### config.mk
export PLATFORM = ihp-sg13g2
export DESIGN_NAME = nibble_serial_tx
export DESIGN_NICKNAME = d
export VERILOG_FILES = /design/src/rtl/nibble_serial_pkg.sv /design/src/rtl/bit_period_timer.sv /design/src/rtl/nibble_serial_tx.sv
export SDC_FILE = /design/constraint.sdc
export NUM_CORES = 1
export LEC_CHECK = 0
export ABC_CLOCK_PERIOD_IN_PS = 1100
export BUFFER_PORTS_ARGS = -buffer_cell sg13g2_buf_4
export CORE_MARGIN = 24
export CORE_UTILIZATION = 35
export CTS_BUF_LIST = sg13g2_buf_2
export DETAILED_ROUTE_END_ITERATION = 6
export PLACE_DENSITY = 0.56
export SLEW_MARGIN = 20
export SYNTH_ARGS = -nofsm -noshare
export SYNTH_HDL_FRONTEND = slang
export SYNTH_SLANG_ARGS = --single-unit
### constraint.sdc
create_clock -name clk -period 1.1 [get_ports clk]
set_input_delay 0.22 -clock clk [delete_from_list [all_inputs] [get_ports clk]]
set_output_delay 0.22 -clock clk [all_outputs]
set_load 0.05 [all_outputs]
### src/rtl/nibble_serial_pkg.sv
// Shared definitions for the nibble serial transmitter: FSM state encoding, line idle level,
// and the bit-period timer width helper.
package nibble_serial_pkg;

  typedef enum logic [2:0] {
    ST_IDLE   = 3'd0,
    ST_START  = 3'd1,
    ST_DATA   = 3'd2,
    ST_PARITY = 3'd3,
    ST_STOP   = 3'd4
  } state_t;

  localparam logic TX_IDLE_LEVEL = 1'b1;

  // At least one bit so CLKS_PER_BIT=1 still yields a legal counter.
  function automatic int timer_width(input int clks_per_bit);
    return (clks_per_bit > 1) ? $clog2(clks_per_bit) : 1;
  endfunction

endpackage

### src/rtl/bit_period_timer.sv
// Modulo-CLKS_PER_BIT counter; tick marks the last cycle of each serial bit period.
module bit_period_timer
  import nibble_serial_pkg::*;
#(
  parameter int CLKS_PER_BIT = 4
) (
  input  logic clk,
  input  logic rst,
  input  logic clear,
  output logic tick
);

  localparam int CNT_W = timer_width(CLKS_PER_BIT);
  localparam logic [CNT_W-1:0] LAST = CNT_W'(CLKS_PER_BIT - 1);

  logic [CNT_W-1:0] cnt_q, cnt_d;

  assign tick = (cnt_q == LAST);

  always_comb begin
    cnt_d = tick ? '0 : cnt_q + CNT_W'(1);
    if (clear) cnt_d = '0;
  end

  // NOTE: reset is synchronous (sampled only at the clock edge) and state uses <= so every
  // flop updates from the same pre-edge values.
  always_ff @(posedge clk) begin
    if (!rst) cnt_q <= '0;
    else      cnt_q <= cnt_d;
  end

endmodule

### src/rtl/nibble_serial_tx.sv
// Framed serial transmitter: start bit, DATA_W bits LSB-first, optional even parity, stop bit.
module nibble_serial_tx
  import nibble_serial_pkg::*;
#(
  parameter int DATA_W       = 4,
  parameter int CLKS_PER_BIT = 4,
  parameter int PARITY_EN    = 0
) (
  input  logic              clk,
  input  logic              rst,
  input  logic              load,
  input  logic [DATA_W-1:0] din,
  output logic              ready,
  output logic              tx,
  output logic              busy,
  output logic              done
);

  localparam logic [2:0] LAST_IDX = 3'(DATA_W - 1);

  state_t            state_q, state_d;
  logic [DATA_W-1:0] shift_q, shift_d;
  logic [2:0]        idx_q, idx_d;
  logic              par_q, par_d;
  logic              tx_q, tx_d;
  logic              tick;

  // Timer is held at zero while idle so the start bit always gets a full period.
  bit_period_timer #(
    .CLKS_PER_BIT(CLKS_PER_BIT)
  ) u_timer (
    .clk  (clk),
    .rst  (rst),
    .clear(state_q == ST_IDLE),
    .tick (tick)
  );

  // NOTE: every always_comb output gets a default first, so no path leaves a latch behind.
  always_comb begin
    state_d = state_q;
    shift_d = shift_q;
    idx_d   = idx_q;
    par_d   = par_q;
    unique case (state_q)
      ST_IDLE: begin
        if (load) begin
          state_d = ST_START;
          shift_d = din;
          par_d   = ^din;
          idx_d   = '0;
        end
      end
      ST_START:  if (tick) state_d = ST_DATA;
      ST_DATA: begin
        if (tick) begin
          shift_d = shift_q >> 1;
          idx_d   = idx_q + 3'd1;
          if (idx_q == LAST_IDX) state_d = (PARITY_EN != 0) ? ST_PARITY : ST_STOP;
        end
      end
      ST_PARITY: if (tick) state_d = ST_STOP;
      ST_STOP:   if (tick) state_d = ST_IDLE;
      default:   state_d = ST_IDLE;
    endcase

    // Line level is decoded from the next state so the tx flop lines up with the state flop.
    tx_d = TX_IDLE_LEVEL;
    unique case (state_d)
      ST_START:  tx_d = 1'b0;
      ST_DATA:   tx_d = shift_d[0];
      ST_PARITY: tx_d = par_d;
      default:   tx_d = TX_IDLE_LEVEL;
    endcase
  end

  always_ff @(posedge clk) begin
    if (!rst) begin
      state_q <= ST_IDLE;
      shift_q <= '0;
      idx_q   <= '0;
      par_q   <= 1'b0;
      tx_q    <= TX_IDLE_LEVEL;
    end else begin
      state_q <= state_d;
      shift_q <= shift_d;
      idx_q   <= idx_d;
      par_q   <= par_d;
      tx_q    <= tx_d;
    end
  end

  assign tx    = tx_q;
  assign ready = (state_q == ST_IDLE);
  assign busy  = ~ready;
  assign done  = (state_q == ST_STOP) && tick;

endmodule

==> results of run 1 <==
what timing repair did:
item                       in CTS  in global routing
pin swaps                       0                  1
setup endpoints to repair       1                  2
gates resized for setup         0                  3
setup buffers                   1                  4
metal layers:
layer / global-route usage [%] / vias to the layer above
Metal1: - / 376
Metal2: 7.52 / 299
Metal3: 5.02 / 7
Metal4: 0 / 0
Metal5: 0 / -
flip-flops by register name (all words and copies together) (netlist names):
register and count:
shift_q 4, u_timer.cnt_q 2, state_q 3, par_q 1, tx 1, idx_q 3
final cells by class:
class	instances	area share [%]
multi-input cells	64	37.2
repair buffers	20	13.2
tie cells	14	5.79
inverters	7	2.27
clock buffers	4	2.07
flip-flops and latches	14	39.5
worst reg2reg max path, stage by stage (launching register included):
cell and delay [ns]:
dfrbpq_2 0.23, buf_4 0.09, nor2_2 0.06, nand4_1 0.19, a221oi_1 0.24, a22oi_1 0.11
kinds of logic after synthesis:
group,Yosys count,share of synthesized area (%)
AND/OR/NAND/NOR,41,27.4
AO/OA/AOI/OAI,19,13.7
flip-flops,14,47.9
buffers and inverters,9,6.46
XOR/XNOR,4,4.06
other,1,0.507
cells in the mapped netlist, drive strengths merged:
cell type  instances
o21ai              3
dfrbpq            14
nor2b              3
tiehi              1
and2               3
nor2               9
nand3              6
nor4               2
a21oi             10
a22oi              4
a221oi             2
inv                7
nand2              6
nand3b             2
buf                2
nand2b             2
xnor2              3
nand4              3
nor3               5
xor2               1
through the flow:
step                area, µm²  worst slack [ns]  total power (W)  instances  util (%)
global placement         1660           0.00650         0.000831        114      43.0
detailed placement       1660          -0.00708         0.000831        114      43.0
CTS                      1710            0.0323          0.00100        119      44.3
finish                   1760            0.0649         0.000998        123      45.5
global route             1760          -0.00967          0.00103        123      45.5
floorplan                1530           -0.0455         0.000802        101         -
where the power goes:
group | total [W] | internal, W | switching, W
Clock | 0.000179 | 0.0000723 | 0.000107
Sequential | 0.000715 | 0.000704 | 0.0000110
Combinational | 0.000103 | 0.0000435 | 0.0000598
Total | 0.000998 | 0.000820 | 0.000178
how the worst max path moves through the flow:
stage,start,endpoint,slack (ns)
2_1_floorplan,state_q[0],idx_q[2],-0.05
3_3_place_gp,state_q[2],tx,0.006
3_5_place_dp,state_q[2],tx,-0.007
4_1_cts,u_timer.cnt_q[0],done,0.03
5_1_grt,state_q[0],done,-0.01
6_report,state_q[2],tx,0.06
==> metrics.cfg, run 1 <==
[timing]
hold_violations=0
skew_ns=0.0118
finalSetupViolCount=0
drv_fanout=0
relSlewSlack_pct=89.7
fmax_ghz=0.966
fin_setup_tns_ns=0
slew_viol_final=0
period_minus_slack_ns=1.04
worstMarginPinSlew_ns=0.258
holdWs_ns=0.206
period_share_pct=94.1

[route]
antenna_left=0
post_drt_via_cell_ratio=5.54
drt_iter0_markers=72
vias=682
wire_per_inst_um=21.7
wl_metal2_um=1420
drt-total-wl_um=2670
maxUsedRoutingLayer=Metal4
route.metal4.wl_um=34
drcViolationCount=0
wl_metal3_um=1210
firstDrtPassIters=4

[power_and_ir_drop]
p_per_area_nw_per_um2=568
p_leak_nw=137
irDropWorstVdd_mv=9.91

[setup_path]
r2r_cells=5
timing.critical_path.buf_inv=1
startpoint_type=flip-flop
r2r-start=state_q[2]
cp_max_fo=5
cpMaxStageDelayCell=a221oi_1
reg2reg_to=tx
path_cells=buf_4, nor2_2, nand4_1, a221oi_1, a22oi_1
crit_family=compound AO/OA/AOI/OAI gates
reg2reg_slack_ns=0.06
end_kind=flip-flop
critPathKind=flip-flop to flip-flop
path_depth=5
cp.required_ns=1.16
cpPeakStageDelay_ns=0.24
critPathArrivalTime_ns=1.10

[die]
nWellTaps=0
fp.coreArea_um2=3860
dieArea_um2=12500
row_count=16
die_w_um=112
initial_core_util_pct=37.1
die_y_um=112
io_pins=11

[min_path]
worstHoldEndpoint=u_timer.cnt_q[0]
worstHoldPathType=primary input to flip-flop
whs_path_depth=3
hp-start=rst

[clock_tree]
worstSkewPairLatency_ns=0.18
htree_levels=1
hold_buffers=0
clockRootBuffer=buf_2
cts_tree=done
clock_sinks=14
cts_buffers=3
clk_path_buf_depth=2
path_clk_slew_ns=0.09

[global_route]
grt_start_max_net_pins=9
gr-usage-all-layers_pct=3.06
antenna_found_initial=0
grt_pass1_wl_um=4150
grt_pass1_vias=660
grt_overflow=0

[layout]
final_common_cell=tiehi
num-nets-final=131
multi_input_area_um2=653
final_cell_mix=tiehi, buf_4, dfrbpq_1, a21oi_1
fillers=249
syn2layout_area_growth_pct=22.7
diodes=0
seq_area_um2=693
drive_above_1_share_pct=23.6

[synth]
ys_seq_elements=14
synth_warnings=1
synth_top_area_share_pct=47.9
synth-seq-area-share_pct=47.9
netlist_top_cells_area=dfrbpq_1, a21oi_1, nor2_1, nand3_1, buf_16
yosysUniqueCellTypes=27
synth_area_um2=1430
yosys.area.top_type=dfrbpq_1
syn_inst=88
synth.avg_cell_area_um2=16.3

[outcome]
status=complete, no violations

[placement]
hpwl_um=2030
port_buffers=10
gp_congestion=0.480

[job]
max_cap_violations=0

Power figures use the tool's default switching activity.
==> inputs of run 2 (changes only) <==
--- a/config.mk
+++ b/config.mk
@@ -5,7 +5,7 @@
 export SDC_FILE = /design/constraint.sdc
 export NUM_CORES = 1
 export LEC_CHECK = 0
-export ABC_CLOCK_PERIOD_IN_PS = 1100
+export ABC_CLOCK_PERIOD_IN_PS = 1340
 export BUFFER_PORTS_ARGS = -buffer_cell sg13g2_buf_4
 export CORE_MARGIN = 24
 export CORE_UTILIZATION = 35
==> constraint.sdc (replaced) <==
create_clock -name clk -period 1.34 [get_ports clk]
set_input_delay 0.268 -clock clk [delete_from_list [all_inputs] [get_ports clk]]
set_output_delay 0.268 -clock clk [all_outputs]
set_load 0.05 [all_outputs]
==> metrics.cfg, run 2 (same netlist as run 1, synthesis figures left out) <==
[setup_path]
r2r_cells=4  ; -1
critPathArrivalTime_ns=0.94  ; -0.16 ns
cpMaxStageDelayCell=dfrbpq_1
timing.critical_path.buf_inv=2  ; +1
end_kind=primary output
path_cells=buf_1, nand2b_1, nor3_1, buf_4
reg2reg_slack_ns=0.31  ; +0.25 ns
r2r-start=state_q[2]
crit_family=buffers and inverters
critPathKind=flip-flop to primary output
cp_max_fo=7  ; +2
startpoint_type=flip-flop
cp.required_ns=1.07  ; -0.09 ns
reg2reg_to=idx_q[2]
cpPeakStageDelay_ns=0.26  ; +0.02 ns
path_depth=4  ; -1

[timing]
period_minus_slack_ns=1.21
finalSetupViolCount=0  ; unchanged
slew_viol_final=0  ; unchanged
fmax_ghz=0.825
skew_ns=0.00203  ; -0.00981 ns
relSlewSlack_pct=90.6  ; +0.85 points
hold_violations=0  ; unchanged
rsz0062_at_grt=false
period_share_pct=90.5
worstMarginPinSlew_ns=0.237  ; -0.0213 ns
fin_setup_tns_ns=0  ; unchanged
drv_fanout=0  ; unchanged

[route]
wl_metal3_um=1120  ; -7.6%
antenna_left=0  ; unchanged
wire_per_inst_um=20.8  ; -4.0%
vias=649  ; -4.8%
drcViolationCount=0  ; unchanged
drt_iter0_markers=62  ; -14%
drt-total-wl_um=2400  ; -10%
post_drt_via_cell_ratio=5.64  ; +1.8%
route.metal4.wl_um=39  ; +15%
wl_metal2_um=1240  ; -13%
firstDrtPassIters=4  ; unchanged
maxUsedRoutingLayer=Metal4

[power_and_ir_drop]
p_leak_nw=141  ; +3.3%
irDropWorstVdd_mv=5.67  ; -43%
p_per_area_nw_per_um2=475  ; -16%

[placement]
dp.cells=112  ; -1.8%
port_buffers=10  ; unchanged
gp_congestion=0.471  ; -1.9%
hpwl_um=1900  ; -6.4%
dpl-instance-area_um2=1640  ; -1.2%

[layout]
drive_above_1_share_pct=17.4  ; -6.2 points
fin_cells=115  ; -6.5%
diodes=0  ; unchanged
syn2layout_area_growth_pct=16.3
fillers=249  ; unchanged
largest-register=shift_q
top_regs=shift_q: 4 flops, idx_q: 3 flops, state_q: 3 flops
post-route-cell-area_um2=1670  ; -5.2%
largest_register_ffs=4  ; unchanged
num-nets-final=124  ; -5.3%
final_cell_mix=dfrbpq_1, tiehi, buf_4, a21oi_1, nor2_1

[min_path]
hp-start=rst
worstHoldPathType=primary input to flip-flop
worstHoldEndpoint=u_timer.cnt_q[0]
whs_path_depth=3  ; unchanged

[global_route]
grt_pass1_wl_um=4000  ; -3.6%
grt_pass1_vias=692  ; +4.8%
antenna_found_initial=0  ; unchanged
gr-usage-all-layers_pct=2.88  ; -0.18 points
grt_start_max_net_pins=9  ; unchanged
grt_overflow=0  ; unchanged

[clock_tree]
clockRootBuffer=buf_2
cts_buffers=3  ; unchanged
clk_path_buf_depth=2  ; unchanged
hold_buffers=0  ; unchanged
htree_levels=1  ; unchanged
cts_resized=0  ; unchanged
cts_tree=done
clock_sinks=14  ; unchanged
path_clk_slew_ns=0.07  ; -0.02 ns
worstSkewPairLatency_ns=0.17  ; about the same
cts_setup_buffers=0  ; -1

[die]
nWellTaps=0  ; unchanged
io_pins=11  ; unchanged
die_y_um=112  ; unchanged
die_w_um=112  ; unchanged
fp.coreArea_um2=3860  ; unchanged
initial_core_util_pct=37.1  ; unchanged
row_count=16  ; unchanged
dieArea_um2=12500  ; unchanged

[job]
max_cap_violations=0  ; unchanged

[outcome]
status=complete, no violations

==> run 2: cell types whose count changed in the layout (fill, tap and decap cells not counted), sizes merged <==
cell,before,now
buf,24,16
==> run 2: stage by stage <==
| step | setup slack [ns] | hold slack (ns) | total power (W) | util [%] |
|---|---|---|---|---|
| 5_1_grt | 0.0302 | 0.239 | 0.000822 | 43.1 |
| 3_5_place_dp | 0.320 | 0.300 | 0.000680 | 42.4 |
| 6_report | 0.127 | 0.255 | 0.000792 | 43.1 |
| 4_1_cts | 0.108 | 0.245 | 0.000800 | 43.1 |
| 3_3_place_gp | 0.347 | 0.296 | 0.000680 | 42.4 |
| 2_1_floorplan | 0.107 | 0.278 | 0.000658 | - |
==> run 2: worst reg2reg max path: cells and delay by family, from the launching register on <==
kind,cells,stage delay (ns)
AO/OA/AOI/OAI,1,0.19
flip-flops,1,0.27
AND/OR/NAND/NOR,3,0.46
==> run 2: layout make-up <==
type                       count  area, µm²  share of cell area, %
sequential                    14        686                   41.2
clock buffer                   3       27.2                   1.63
tie                           14        102                   6.10
inverter                       7       38.1                   2.29
timing repair buffer          13        167                   10.0
multi-input combinational     64        646                   38.8
==> run 2: worst max path at each step <==
stage | from | endpoint
floorplan | state_q[0] | u_timer.cnt_q[1]
global route | state_q[0] | done
finish | state_q[0] | done
CTS | state_q[0] | done
global placement | state_q[2] | idx_q[2]
detailed placement | state_q[2] | idx_q[2]
==> run 2: power by group <==
part | total, W | internal, W | switching [W]
logic | 0.0000806 | 0.0000340 | 0.0000466
registers | 0.000587 | 0.000578 | 0.00000944
clock network | 0.000124 | 0.0000451 | 0.0000785
==> run 2: metal layers <==
metal	track usage, %	vias to the layer above
Metal2	6.98	282
Metal5	0	-
Metal3	4.78	6
Metal1	-	361
Metal4	0	0
